[src/rtl/sevenseg_reader_if.sv]
// Seven-segment display bus as seen by the reader: the multiplexed
// segment/anode lines plus the recovered digits and status flags.
interface sevenseg_reader_if #(
  parameter int NUM_DIGITS = 4
);
  logic [6:0]              seg_n;
  logic [NUM_DIGITS-1:0]   an_n;
  logic [4*NUM_DIGITS-1:0] digits;
  logic [NUM_DIGITS-1:0]   digit_valid;
  logic                    frame_done;
  logic                    bad_pattern;
  logic                    overlap_err;

  modport master (
    output seg_n, an_n,
    input  digits, digit_valid, frame_done, bad_pattern, overlap_err
  );

  modport slave (
    input  seg_n, an_n,
    output digits, digit_valid, frame_done, bad_pattern, overlap_err
  );
endinterface

[src/rtl/sevenseg_reader.sv]
// Recovers BCD digits from a multiplexed active-low seven-segment bus,
// committing a digit only after STABLE_CYCLES identical samples.
module sevenseg_reader #(
  parameter int NUM_DIGITS    = 4,
  parameter int STABLE_CYCLES = 3
) (
  input logic              clock,
  input logic              reset,
  sevenseg_reader_if.slave bus
);
  localparam int IDXW = (NUM_DIGITS > 1) ? $clog2(NUM_DIGITS) : 1;
  localparam logic [7:0] CMAX = 8'(STABLE_CYCLES);

  logic [6:0]              seg_q, seg_d;
  logic [NUM_DIGITS-1:0]   an_q, an_d;
  logic                    s_vld_q, s_vld_d;
  logic [6:0]              prev_seg_q, prev_seg_d;
  logic [IDXW-1:0]         prev_idx_q, prev_idx_d;
  logic [7:0]              cnt_q, cnt_d;
  logic [4*NUM_DIGITS-1:0] digits_q, digits_d;
  logic [NUM_DIGITS-1:0]   valid_q, valid_d;
  logic [NUM_DIGITS-1:0]   mask_q, mask_d;
  logic                    frame_q, frame_d;
  logic                    bad_q, bad_d;
  logic                    ovl_q, ovl_d;

  logic [3:0]      zeros;
  logic [IDXW-1:0] sel_idx;
  logic            is_sel, is_ovl, commit;
  logic [4:0]      dec;

  // {legal, value}; anything outside the ten digit glyphs is illegal
  function automatic logic [4:0] decode(input logic [6:0] p);
    case (p)
      7'b1000000: return {1'b1, 4'd0};
      7'b1111001: return {1'b1, 4'd1};
      7'b0100100: return {1'b1, 4'd2};
      7'b0110000: return {1'b1, 4'd3};
      7'b0011001: return {1'b1, 4'd4};
      7'b0010010: return {1'b1, 4'd5};
      7'b0000010: return {1'b1, 4'd6};
      7'b1111000: return {1'b1, 4'd7};
      7'b0000000: return {1'b1, 4'd8};
      7'b0010000: return {1'b1, 4'd9};
      default:    return {1'b0, 4'd0};
    endcase
  endfunction

  // s_vld_q masks the all-zero reset content of the input register,
  // which would otherwise classify as an overlap sample.
  always_comb begin
    zeros   = 4'd0;
    sel_idx = '0;
    for (int i = 0; i < NUM_DIGITS; i++) begin
      if (!an_q[i]) begin
        zeros   = zeros + 4'd1;
        sel_idx = IDXW'(i);
      end
    end
    is_sel = s_vld_q && (zeros == 4'd1);
    is_ovl = s_vld_q && (zeros > 4'd1);
  end

  always_comb begin
    seg_d      = bus.seg_n;
    an_d       = bus.an_n;
    s_vld_d    = 1'b1;
    prev_seg_d = prev_seg_q;
    prev_idx_d = prev_idx_q;
    cnt_d      = cnt_q;
    digits_d   = digits_q;
    valid_d    = valid_q;
    mask_d     = mask_q;
    frame_d    = 1'b0;
    bad_d      = 1'b0;
    ovl_d      = ovl_q | is_ovl;
    commit     = 1'b0;
    dec        = decode(seg_q);

    if (is_sel) begin
      prev_seg_d = seg_q;
      prev_idx_d = sel_idx;
      if (cnt_q != 8'd0 && sel_idx == prev_idx_q && seg_q == prev_seg_q) begin
        if (cnt_q != CMAX) begin
          cnt_d  = cnt_q + 8'd1;
          commit = (cnt_q + 8'd1 == CMAX);
        end
      end else begin
        cnt_d = 8'd1;
      end
    end else begin
      cnt_d = 8'd0;
    end

    // A commit in the clearing cycle lands in the fresh mask.
    if (&mask_q) begin
      frame_d = 1'b1;
      mask_d  = '0;
    end

    if (commit) begin
      mask_d[sel_idx] = 1'b1;
      if (dec[4]) begin
        digits_d[4*int'(sel_idx) +: 4] = dec[3:0];
        valid_d[sel_idx]               = 1'b1;
      end else begin
        valid_d[sel_idx] = 1'b0;
        bad_d            = 1'b1;
      end
    end
  end

  always_ff @(posedge clock or posedge reset) begin
    if (reset) begin
      seg_q      <= '0;
      an_q       <= '0;
      s_vld_q    <= 1'b0;
      prev_seg_q <= '0;
      prev_idx_q <= '0;
      cnt_q      <= '0;
      digits_q   <= '0;
      valid_q    <= '0;
      mask_q     <= '0;
      frame_q    <= 1'b0;
      bad_q      <= 1'b0;
      ovl_q      <= 1'b0;
    end else begin
      seg_q      <= seg_d;
      an_q       <= an_d;
      s_vld_q    <= s_vld_d;
      prev_seg_q <= prev_seg_d;
      prev_idx_q <= prev_idx_d;
      cnt_q      <= cnt_d;
      digits_q   <= digits_d;
      valid_q    <= valid_d;
      mask_q     <= mask_d;
      frame_q    <= frame_d;
      bad_q      <= bad_d;
      ovl_q      <= ovl_d;
    end
  end

  assign bus.digits      = digits_q;
  assign bus.digit_valid = valid_q;
  assign bus.frame_done  = frame_q;
  assign bus.bad_pattern = bad_q;
  assign bus.overlap_err = ovl_q;
endmodule

[src/flat_wrapper.sv]
// flat-port wrapper written by rule: the top's interface ports become plain ports
module sevenseg_reader_flat 
#(
  parameter int NUM_DIGITS    = 4,
  parameter int STABLE_CYCLES = 3
)
  (clock, reset, bus_seg_n, bus_an_n, bus_digits, bus_digit_valid, bus_frame_done, bus_bad_pattern, bus_overlap_err);
  sevenseg_reader_if #(.NUM_DIGITS(NUM_DIGITS)) bus_i ();
  input logic clock;
  input logic reset;
  input wire logic [$bits(bus_i.seg_n)-1:0] bus_seg_n;
  input wire logic [$bits(bus_i.an_n)-1:0] bus_an_n;
  output wire logic [$bits(bus_i.digits)-1:0] bus_digits;
  output wire logic [$bits(bus_i.digit_valid)-1:0] bus_digit_valid;
  output wire logic [$bits(bus_i.frame_done)-1:0] bus_frame_done;
  output wire logic [$bits(bus_i.bad_pattern)-1:0] bus_bad_pattern;
  output wire logic [$bits(bus_i.overlap_err)-1:0] bus_overlap_err;
  assign bus_i.seg_n = bus_seg_n;
  assign bus_i.an_n = bus_an_n;
  assign bus_digits = bus_i.digits;
  assign bus_digit_valid = bus_i.digit_valid;
  assign bus_frame_done = bus_i.frame_done;
  assign bus_bad_pattern = bus_i.bad_pattern;
  assign bus_overlap_err = bus_i.overlap_err;
  sevenseg_reader #(.NUM_DIGITS(NUM_DIGITS), .STABLE_CYCLES(STABLE_CYCLES)) u_core (.clock(clock), .reset(reset), .bus(bus_i));
endmodule
[config.mk]
export PLATFORM = ihp-sg13g2
export DESIGN_NAME = sevenseg_reader_flat
export DESIGN_NICKNAME = d
export VERILOG_FILES = /design/src/rtl/sevenseg_reader_if.sv /design/src/rtl/sevenseg_reader.sv /design/src/flat_wrapper.sv
export SDC_FILE = /design/constraint.sdc
export NUM_CORES = 1
export LEC_CHECK = 0
export BUFFER_PORTS_ARGS = -buffer_cell sg13g2_buf_4
export CORE_MARGIN = 22
export CORE_UTILIZATION = 29
export CTS_CLUSTER_SIZE = 8
export DETAILED_ROUTE_END_ITERATION = 8
export PLACE_DENSITY_LB_ADDON = 0.1
export SLEW_MARGIN = 20
export SYNTH_ARGS = -nofsm -noshare
export SYNTH_HDL_FRONTEND = slang
export SYNTH_SLANG_ARGS = --single-unit
export TNS_END_PERCENT = 30
[constraint.sdc]
create_clock -name clock -period 1.7 [get_ports clock]
set_clock_uncertainty 0.05 [all_clocks]
set_input_delay 0.34 -clock clock [delete_from_list [all_inputs] [get_ports clock]]
set_output_delay 0.34 -clock clock [all_outputs]
set_load 0.005 [all_outputs]
Word-level counts from Yosys, hierarchy flattened. Cells that the tools add are included.

Flip-flop bits (word level): 56. Input bits: 13.

$add $sub $neg: 5. Magnitude comparators: 3. Equality and inequality tests: 15. Shift operators: 2. Muxes and demuxes: 23. Bitwise logic cells: 5. Reductions and logical operators: 9.

Operators by type and width (number): $pmux 5 s10 (1); $neg 4->33 (1); $shift 4x33->16 const A (1); $shiftx 4x33->16 (1); $mux 4 (6); $mux 8 (3); $eq 7x5->1 const B (3); $eq 7x7->1 const B (3); $bwmux 16 (1); $eq 7x6->1 const B (2); $mux 1 (9); $add 4x1->4 const B (2); $add 8x1->8 const B (1); $eq 8x2->1 const B (1); $ne 8x2->1 const B (1); $or 4x4->4 (2); $reduce_bool 8->1 (1); $eq 7x2->1 const B (1); $eq 7x7->1 (1); $logic_not 7->1 (1); $logic_and 1x1->1 (5); $and 4x4->4 (1); $eq 4x1->1 const B (1); $gt 4x1->1 const B (1); other kinds (11) (12).

Depth between registers and ports, before layout. Gate-level depths: netlist of run 1.

Depth after elaboration: 11. Gate-level depth with buffers: 9. Gate-level depth less buffers: 6.

Least setup slack after synthesis of run 1. Ideal clock, no wire load.

Path type: register to register. From: register u_core.cnt_q[2]. To: register u_core.digits_q[0], in the netlist u_core.bus.digits[0]. Arrival: 1.268 ns. Required time: 1.528 ns. Path slack: 0.260 ns. Stages on the path, launching flop included: 7. Clock period less this slack: 1.440 ns. Path through: dfrbpq_1 > nor4_2 > nand3_1 > nor4_1 > nand4_1 > nor2_2 > mux2_1.

Cells in the longest elaborated chain, start to end: 6.

Ends and longest elaborated chain: start: declaration (RTL line sevenseg_reader.sv:19) `logic [7:0] cnt_q, cnt_d;`; start signal: assignment (RTL line sevenseg_reader.sv:133) `cnt_q <= cnt_d;`; $add 8x1->8 / $reduce_bool 8->1 (equally long branches) (RTL line sevenseg_reader.sv:86, sevenseg_reader.sv:83); $eq 8x2->1 / $logic_and 1x1->1 (equally long branches) (RTL line sevenseg_reader.sv:86, sevenseg_reader.sv:83); $mux 1 / $logic_and 1x1->1 (equally long branches) (RTL line sevenseg_reader.sv:84, sevenseg_reader.sv:83); $mux 1 (*) (RTL line sevenseg_reader.sv:83) `if (cnt_q != 8'd0 && sel_idx == prev_idx_q && seg_q == prev_seg_q) begin`; $mux 1 (*) (RTL line sevenseg_reader.sv:80) `if (is_sel) begin`; $reduce_and 2->1 (no line) (*); end signal: assignment (RTL line sevenseg_reader.sv:134) `digits_q <= digits_d;`; end: declaration (RTL line sevenseg_reader.sv:20) `logic [4*NUM_DIGITS-1:0] digits_q, digits_d;`.

Mark *: on every way between the ends. The rest lies on a longest branch, timed or not. A chain may end at the register's enable or synchronous reset.

Worst setup path after layout of run 1.
From: register u_core.cnt_q[4]. To: register u_core.digits_q[4], in the netlist u_core.bus.digits[4].

The elaborated chain is that of the path after synthesis.

==> results of run 1 <==
synthesized netlist by cell type (4+ instances only):
| master | count |
|---|---|
| inv_1 | 12 |
| nand3_1 | 7 |
| nand2b_1 | 4 |
| a21o_1 | 5 |
| mux2_1 | 22 |
| nor2_1 | 12 |
| nand2_1 | 9 |
| nor4_1 | 8 |
| a21oi_1 | 5 |
| xor2_1 | 5 |
| nor3_1 | 8 |
| nand4_1 | 8 |
| xnor2_1 | 11 |
| buf_2 | 4 |
| o21ai_1 | 17 |
| dfrbpq_1 | 56 |
cells by family (layout without fill, tap and decap cells):
| group | count (synthesis) | after routing | share of synthesized area, % |
|---|---|---|---|
| AND/OR/NAND/NOR | 72 | 72 | 15.1 |
| flip-flops | 56 | 56 | 60.7 |
| AO/OA/AOI/OAI | 28 | 28 | 6.06 |
| multiplexers | 22 | 22 | 8.82 |
| buffers and inverters | 22 | 84 | 4.09 |
| XOR/XNOR | 16 | 16 | 5.13 |
| other | 1 | 1 | 0.160 |
registers in the layout, indices dropped and copies added (netlist names):
signal	flops
u_core.bus.digits	16
u_core.cnt_q	8
u_core.prev_seg_q	7
u_core.seg_q	7
u_core.an_q	4
u_core.bus.digit_valid	4
u_core.mask_q	4
u_core.prev_idx_q	2
u_core.bus.bad_pattern	1
u_core.bus.frame_done	1
u_core.bus.overlap_err	1
u_core.s_vld_q	1
final timing paths:
check,endpoint,slack (ps),cells past startpoint
worst min-delay path,u_core.seg_q[0],130,1
worst max-delay path,u_core.bus.digits[4],150,6
max in group asynchronous,u_core.bus.digit_valid[0],810,4
min in group asynchronous,u_core.bus.frame_done,430,2
worst min register to register,u_core.bus.overlap_err,240,2
worst max register to register,u_core.bus.digits[4],150,6
worst max-delay path, stage by stage, from the launching register on:
cell      delay [ps]
dfrbpq_1         230
nor4_2           170
nand3_1          250
nor4_1           160
nand4_1          220
nor2_2           170
mux2_1           190
metrics by stage:
stage	hold WS, ps	worst slack, ps	utilization (%)
floorplan	217	121	-
global route	97.5	18.1	34.9
CTS	118	75.5	34.6
global placement	227	91.8	33.8
finish	131	150	34.9
detailed placement	230	107	33.8
area by class of cell:
class                      count  area share (%)
tie                            1           0.138
clock buffer                   9            2.48
sequential                    56            52.1
inverter                      12            1.24
timing repair buffer          63            13.8
multi-input combinational    138            30.2
power by group:
part | switching, mW | internal [mW] | total, mW
combinational | 0.0654 | 0.0794 | 0.145
sequential | 0.0332 | 1.83 | 1.86
clock | 0.277 | 0.196 | 0.473
routing by layer:
layer / track usage (%) / share of wire (%) / vias up
Metal1: - / - / 921
Metal2: 9.11 / 53 / 728
Metal3: 6.09 / 46 / 8
Metal4: 0.0635 / 1.2 / 0
Metal5: 0 / 0 / -
cells in the final DEF (no fill, tap or decap), types with 3 or more instances in the layout:
| cell type | Yosys | routed |
|---|---|---|
| nand3_1 | 7 | 7 |
| nand4_1 | 8 | 8 |
| xor2_1 | 5 | 5 |
| mux2_1 | 22 | 22 |
| nor4_1 | 8 | 8 |
| nor3_1 | 8 | 8 |
| nand2b_1 | 4 | 4 |
| a21oi_1 | 5 | 5 |
| buf_1 | 3 | 22 |
| buf_4 | 1 | 45 |
| buf_2 | 4 | 5 |
| o21ai_1 | 17 | 17 |
| xnor2_1 | 11 | 11 |
| nand2_1 | 9 | 9 |
| and2_1 | 3 | 3 |
| nor2_1 | 12 | 12 |
| dfrbpq_1 | 56 | 56 |
| nor2_2 | 3 | 3 |
| inv_1 | 12 | 12 |
| a21o_1 | 5 | 5 |
==> flow_metrics.tcl, run 1 <==
set metrics [dict create \
    status "completed" \
    synth_area_leaders "dfrbpq_1 (61%), mux2_1 (8.8%), xnor2_1 (3.5%)" \
    wl_metal4_microns 87 \
    drt-metal2-wl_microns 3980 \
    clk_pin_slew_ps 60 \
    synth_ff_type "dfrbpq_1" \
    synth_top_area_share_pct 60.7 \
    drc 0 \
    cts_tree "done" \
    track_usage_pct 3.73 \
    gp_congestion 0.479 \
    min_path_type "in -> reg" \
    crit_type "reg -> reg" \
    ys_ff_latch 56 \
    multi_input_area_sq_um 1590 \
    ant_nets 0 \
    finalNonFillerCells 279 \
    start_kind "flop" \
    wl_per_cell_microns 27.0 \
    die-area_sq_um 28500 \
    synthesis.nets 230 \
    wl_microns 7520 \
    yosysSeqAreaShare_pct 60.7 \
    cp-end-kind "flop" \
    fin_crit_sh_pct 91.2 \
    fmax_mhz 645 \
    worstMarginPinSlew_ps 241 \
    layout.nets 294 \
    io_pins 36 \
    final.setup.tns_ps 0 \
    numClockSinks 56 \
    syn2layout_area_growth_pct 16.3 \
    core_region_area_sq_um 15100 \
    ir_drop_mv 5.14 \
    vias_per_cell 5.94 \
    setup_viol_count_final 0 \
    postCtsSetupRepairBufs 0 \
    cts_resized 0 \
    drive_gt1_share_pct 19.4 \
    grt_max_degree 9 \
    ctsLongestPathBuffers 2 \
    htree_num_levels 3 \
    slew_headroom_pct 90.4 \
    postCtsHoldBufs 0 \
    ys_types 29 \
    first_iter_violations 73 \
    yosysWarnings 1 \
    portBuffers 35 \
    taps 0 \
    drv_fanout 0 \
    maxCapViolCount 0 \
    hold_start "bus_seg_n[0]" \
    total_power_mw 2.48 \
    yosysTopAreaCell "dfrbpq_1" \
    n_fill_cell 974 \
    design_area_sq_um 5260 \
    cts_buffers 9 \
    hold_viol_final 0 \
    critPathMaxFanout 6 \
    clk_latency_ps 240 \
    dp_hpwl_microns 5810 \
    critPathRequiredTime_ps 1770 \
    leakage_nw 642 \
    wl_metal3_microns 3460 \
    die_y_microns 169 \
    start_util_pct 30.0 \
    grt_pass1_wl_microns 11900 \
    num_antenna_cells 0 \
    grt_setup_unrepaired "false" \
    rows 32 \
    regToRegStartpoint "u_core.cnt_q[4]" \
    first_pass_iters 4 \
    vias 1657 \
    powerDensity_nw_per_um2 471 \
    placed_cells_incl_taps 265 \
    place_area_sq_um 5090 \
    seqCellArea_sq_um 2740 \
    finalCriticalPeriod_ps 1550 \
    cp.arrival_ps 1620 \
    synth_cells 217 \
    die_w_microns 169 \
    cp-startpoint "u_core.cnt_q[4]" \
    cts-root-buf "buf_4" \
    syn_area_sq_um 4520 \
    drv_slew 0 \
    syn_avg_cell_area_sq_um 20.8 \
    grt-ovfl-total 0 \
    grt_pass1_vias 1808 \
    antenna_found_initial 0 \
]
No activity file was read; power rests on OpenSTA's default activity.
==> inputs of run 2 (changes only) <==
--- a/config.mk
+++ b/config.mk
@@ -6,10 +6,13 @@
 export NUM_CORES = 1
 export LEC_CHECK = 0
 export BUFFER_PORTS_ARGS = -buffer_cell sg13g2_buf_4
+export CELL_PAD_IN_SITES_DETAIL_PLACEMENT = 0
+export CELL_PAD_IN_SITES_GLOBAL_PLACEMENT = 1
 export CORE_MARGIN = 22
 export CORE_UTILIZATION = 29
 export CTS_CLUSTER_SIZE = 8
 export DETAILED_ROUTE_END_ITERATION = 8
+export GPL_TIMING_DRIVEN = 0
 export PLACE_DENSITY_LB_ADDON = 0.1
 export SLEW_MARGIN = 20
 export SYNTH_ARGS = -nofsm -noshare
==> run 2 against run 1 <==
Compared with the run above: fmax down 0.56%; global-route usage up 0.28 points; sequential power about the same; routed wire length up 5.4%; via count up 5.1%.
==> flow_metrics.tcl, run 2 (same netlist as run 1, synthesis figures left out) <==
set metrics [dict create \
    status "completed" \
    cp.arrival_ps 1630 \
    crit_type "reg -> reg" \
    hold_ws_ps 133 \
    crit_chain "buf_2 -> buf_2 -> xnor2_1 -> nor4_1 -> or4_1 -> a22oi_1 -> buf_2 -> buf_4 -> or2_1 -> buf_4 -> mux2_1" \
    largest_reg_flops 16 \
    taps 0 \
    min_path_type "in -> reg" \
    core_region_area_sq_um 15100 \
    grt-ovfl-total 0 \
    first_pass_iters 4 \
    cts_tree "done" \
    grt_max_degree 9 \
    slew_headroom_pct 89.6 \
    dp_hpwl_microns 5810 \
    ctsLongestPathBuffers 2 \
    critPathRequiredTime_ps 1770 \
    first_iter_violations 47 \
    critPathMaxFanout 8 \
    start_kind "flop" \
    place_area_sq_um 5140 \
    wl_per_cell_microns 27.8 \
    num_antenna_cells 0 \
    layout.nets 300 \
    worstMarginPinSlew_ps 261 \
    rows 32 \
    swShare_pct 15.2 \
    switchingPower_mw 0.379 \
    numClockSinks 56 \
    powerDensity_nw_per_um2 461 \
    cp-end-kind "flop" \
    die_y_microns 169 \
    n_fill_cell 979 \
    clk_latency_ps 240 \
    finalCriticalPeriod_ps 1560 \
    grt_pass1_wl_microns 12600 \
    ant_nets 0 \
    portBuffers 35 \
    drv_fanout 0 \
    path_buf_inv 5 \
    syn2layout_area_growth_pct 19.1 \
    power.internal_mw 2.11 \
    htree_num_levels 3 \
    cpMostUsedCell "buf_2" \
    fin_crit_sh_pct 91.7 \
    setup_viol_count_final 0 \
    crit_family "buffers and inverters" \
    grt_setup_unrepaired "false" \
    die_w_microns 169 \
    drive_gt1_share_pct 23.5 \
    drc 0 \
    start_util_pct 30.0 \
    max_stage_delay_ps 190 \
    grt_pass1_vias 1879 \
    hold_viol_final 0 \
    combPwrFrac_pct 6.4 \
    die-area_sq_um 28500 \
    maxCapViolCount 0 \
    ir_drop_mv 7.26 \
    power_frac_seq_pct 74.5 \
    vias_per_cell 6.11 \
    total_power_mw 2.49 \
    final_common_cell "dfrbpq_1" \
    vias 1741 \
    final_cell_mix "dfrbpq_1 (56), buf_4 (48), mux2_1 (22)" \
    antenna_found_initial 0 \
    fmax_mhz 642 \
    postCtsHoldBufs 0 \
    slowest_stage "or4_1" \
    drv_slew 0 \
    io_pins 36 \
    cts_buffers 9 \
    clk_pin_slew_ps 50 \
    design_area_sq_um 5390 \
    leakage_nw 632 \
    wl_microns 7930 \
    track_usage_pct 4.01 \
    cts-root-buf "buf_4" \
    clockPowerShare_pct 19.0 \
    gp_congestion 0.481 \
]
run 2: cell count changes in the layout (fill, tap and decap cells not counted), sizes merged:
| cell | before | now |
|---|---|---|
| buf | 72 | 78 |
run 2: cell type report:
type / instances / area, sq um / share of cell area, %
tie cells: 1 / 7.26 / 0.135
repair buffers: 59 / 713 / 13.2
inverters: 12 / 65.3 / 1.21
flip-flops and latches: 56 / 2740 / 50.9
plain buffers: 10 / 122 / 2.26
clock buffers: 9 / 131 / 2.43
multi-input cells: 138 / 1610 / 29.8
run 2: timing repair:
action | 4_1_cts | 5_1_grt
cloned | 0 | 0
gates resized for setup | 3 | 6
hold endpoints to repair | 0 | 0
endpoints found under the setup margin | 15 | 24
setup buffers | 7 | 2
pin swaps | 4 | 1
run 2: path summary, 6_finish.rpt:
| path | from | to | slack [ps] | cells after the start |
|---|---|---|---|---|
| hold / removal | bus_an_n[0] | u_core.an_q[0] | 130 | 1 |
| setup / recovery | u_core.seg_q[2] | u_core.bus.digits[12] | 140 | 11 |
| hold reg to reg | u_core.bus.overlap_err | u_core.bus.overlap_err | 240 | 2 |
| min in group asynchronous | reset | u_core.prev_seg_q[4] | 420 | 3 |
| max in group asynchronous | reset | u_core.prev_seg_q[1] | 800 | 4 |
| setup reg to reg | u_core.seg_q[2] | u_core.bus.digits[12] | 140 | 11 |
run 2: routing by layer:
metal	vias up	wire [microns]	GRT usage, %	part of all wire, %
Metal5	-	0	0	0
Metal4	0	38	0	0.48
Metal3	11	3670	6.53	46
Metal2	795	4220	9.90	53
Metal1	935	-	-	-
run 2: per-stage QoR:
stage          cells  util, %  setup TNS, ps  setup slack (ps)
6_report         285     35.7              0               142
5_1_grt          285     35.7              0             0.532
4_1_cts          283     35.4              0              34.5
3_5_place_dp     267     34.1          -1250              -134
3_3_place_gp     252     33.3         -21380              -391
2_1_floorplan    217        -              0               121
run 2: power by group through the flow:
stage | clock, mW | combinational [mW] | sequential, mW
4_1_cts | 0.493 | 0.159 | 1.85
3_3_place_gp | 0 | 0.147 | 1.88
5_1_grt | 0.540 | 0.177 | 1.85
6_report | 0.473 | 0.160 | 1.85
2_1_floorplan | 0 | 0.110 | 1.87
3_5_place_dp | 0 | 0.157 | 1.88
==> inputs of run 3 (changes only) <==
--- a/config.mk
+++ b/config.mk
@@ -13,7 +13,7 @@
 export CTS_CLUSTER_SIZE = 8
 export DETAILED_ROUTE_END_ITERATION = 8
 export GPL_TIMING_DRIVEN = 0
-export PLACE_DENSITY_LB_ADDON = 0.1
+export PLACE_DENSITY_LB_ADDON = 0.08
 export SLEW_MARGIN = 20
 export SYNTH_ARGS = -nofsm -noshare
 export SYNTH_HDL_FRONTEND = slang
==> run 3 against run 2 <==
Compared with the run above: critical endpoint unchanged; core utilization barely moved; die area stayed put; routed wire length up 1.3%.
==> flow_metrics.tcl, run 3 (same netlist as run 1, synthesis figures left out) <==
set metrics [dict create \
    status "completed" \
    seqCellArea_sq_um 2740 \
    drv_slew 0 \
    drc 0 \
    num_antenna_cells 0 \
    ir_drop_mv 4.51 \
    place_area_sq_um 5140 \
    cp-end-kind "flop" \
    htree_num_levels 3 \
    grt_pass1_wl_microns 12800 \
    drive_gt1_share_pct 23.5 \
    vias 1740 \
    use_metal2_pct 8.87 \
    r2r_setup_slack_ps 160 \
    clk_pin_slew_ps 50 \
    rows 32 \
    clk_latency_ps 240 \
    syn2layout_area_growth_pct 19.2 \
    wl_microns 8040 \
    final_core_util_pct 35.7 \
    dp_hpwl_microns 5890 \
    critPathRequiredTime_ps 1770 \
    antenna_found_initial 0 \
    grt_use_metal4_pct 0 \
    io_pins 36 \
    cts-root-buf "buf_4" \
    vias_per_cell 6.11 \
    first_pass_iters 4 \
    ant_nets 0 \
    maxCapViolCount 0 \
    die-area_sq_um 28500 \
    design_area_sq_um 5390 \
    track_usage_pct 4.02 \
    powerDensity_nw_per_um2 463 \
    layout.nets 300 \
    fmax_mhz 650 \
    die_w_microns 169 \
    multi_input_area_sq_um 1610 \
    min_path_type "in -> reg" \
    drv_fanout 0 \
    worstMarginPinSlew_ps 248 \
    first_iter_violations 31 \
    portBuffers 35 \
    cts_buffers 9 \
    n_fill_cell 954 \
    setup_viol_count_final 0 \
    dpl_worst_slack_ps -184 \
    start_kind "flop" \
    numClockSinks 56 \
    core_region_area_sq_um 15100 \
    final_cell_mix "dfrbpq_1 (56), buf_4 (49), mux2_1 (22)" \
    r2r_cells 10 \
    die_y_microns 169 \
    wl_per_cell_microns 28.2 \
    fin_ws_ps 162 \
    grt_pass1_vias 1929 \
    slew_headroom_pct 90.1 \
    grt_setup_unrepaired "false" \
    grt_max_degree 9 \
    cp.arrival_ps 1610 \
    ctsLongestPathBuffers 2 \
    critPathMaxFanout 8 \
    hold_depth 1 \
    final_common_cell "dfrbpq_1" \
    hold_viol_final 0 \
    finalCriticalPeriod_ps 1540 \
    fin_crit_sh_pct 90.5 \
    start_util_pct 30.0 \
    crit_type "reg -> reg" \
    largest_reg_flops 16 \
    cts_tree "done" \
    leakage_nw 637 \
    grt_use_metal3_pct 7.36 \
    postCtsHoldBufs 0 \
    taps 0 \
    grt-ovfl-total 0 \
    busiest_layer "Metal2" \
    gp_congestion 0.492 \
]
## run 3: cell count changes in the layout (fill, tap and decap cells not counted)
cell   delta
buf_4     +1
buf_2     -1
## run 3: worst max-delay path, stage by stage, from the launching register on
cell,delay [ps]
dfrbpq_1,200
buf_8,70
buf_1,150
and3_1,170
o21ai_1,70
a21oi_2,150
nand4_1,140
buf_2,120
or2_1,100
buf_4,90
mux2_1,130
## run 3: area by class of cell
type                    count  share of cell area, %
tie cells                   1                  0.135
inverters                  12                   1.21
repair buffers             59                   13.4
clock buffers               9                   2.42
multi-input cells         138                   29.8
flip-flops and latches     56                   50.9
plain buffers              10                   2.22
## run 3: per-layer routing
| layer | share of wire [%] | wire length (microns) |
|---|---|---|
| Metal4 | 0.34 | 27 |
| Metal2 | 47 | 3800 |
| Metal3 | 52 | 4220 |
| Metal5 | 0 | 0 |
## run 3: what timing repair did
item,CTS,global route
setup buffers,8,1
endpoints found under the setup margin,20,18
gates resized for setup,3,6
endpoints found under the hold margin,0,0
pin swaps,4,1
## run 3: path summary, 6_finish.rpt
path | start | end
max | u_core.an_q[1] | u_core.bus.digits[12]
min | bus_an_n[2] | u_core.an_q[2]
max reg2reg | u_core.an_q[1] | u_core.bus.digits[12]
min reg2reg | u_core.bus.digit_valid[3] | u_core.bus.digit_valid[3]
max in group asynchronous | reset | u_core.cnt_q[0]
min in group asynchronous | reset | u_core.bus.digits[7]
## run 3: stage by stage
step                      hold WS [ps]  std cells  power (mW)  TNS (ps)
after floorplan                    217        217        1.98         0
after global placement             229        252        2.03    -23260
after detailed placement           236        267        2.03     -2090
after CTS                          117        284        2.52         0
after global routing              96.2        285        2.59         0
final                              132        285        2.50         0
## run 3: report_power, final
group	switching (mW)	total, mW	internal [mW]
Clock	0.292	0.488	0.196
Sequential	0.0265	1.85	1.82
Combinational	0.0738	0.159	0.0848
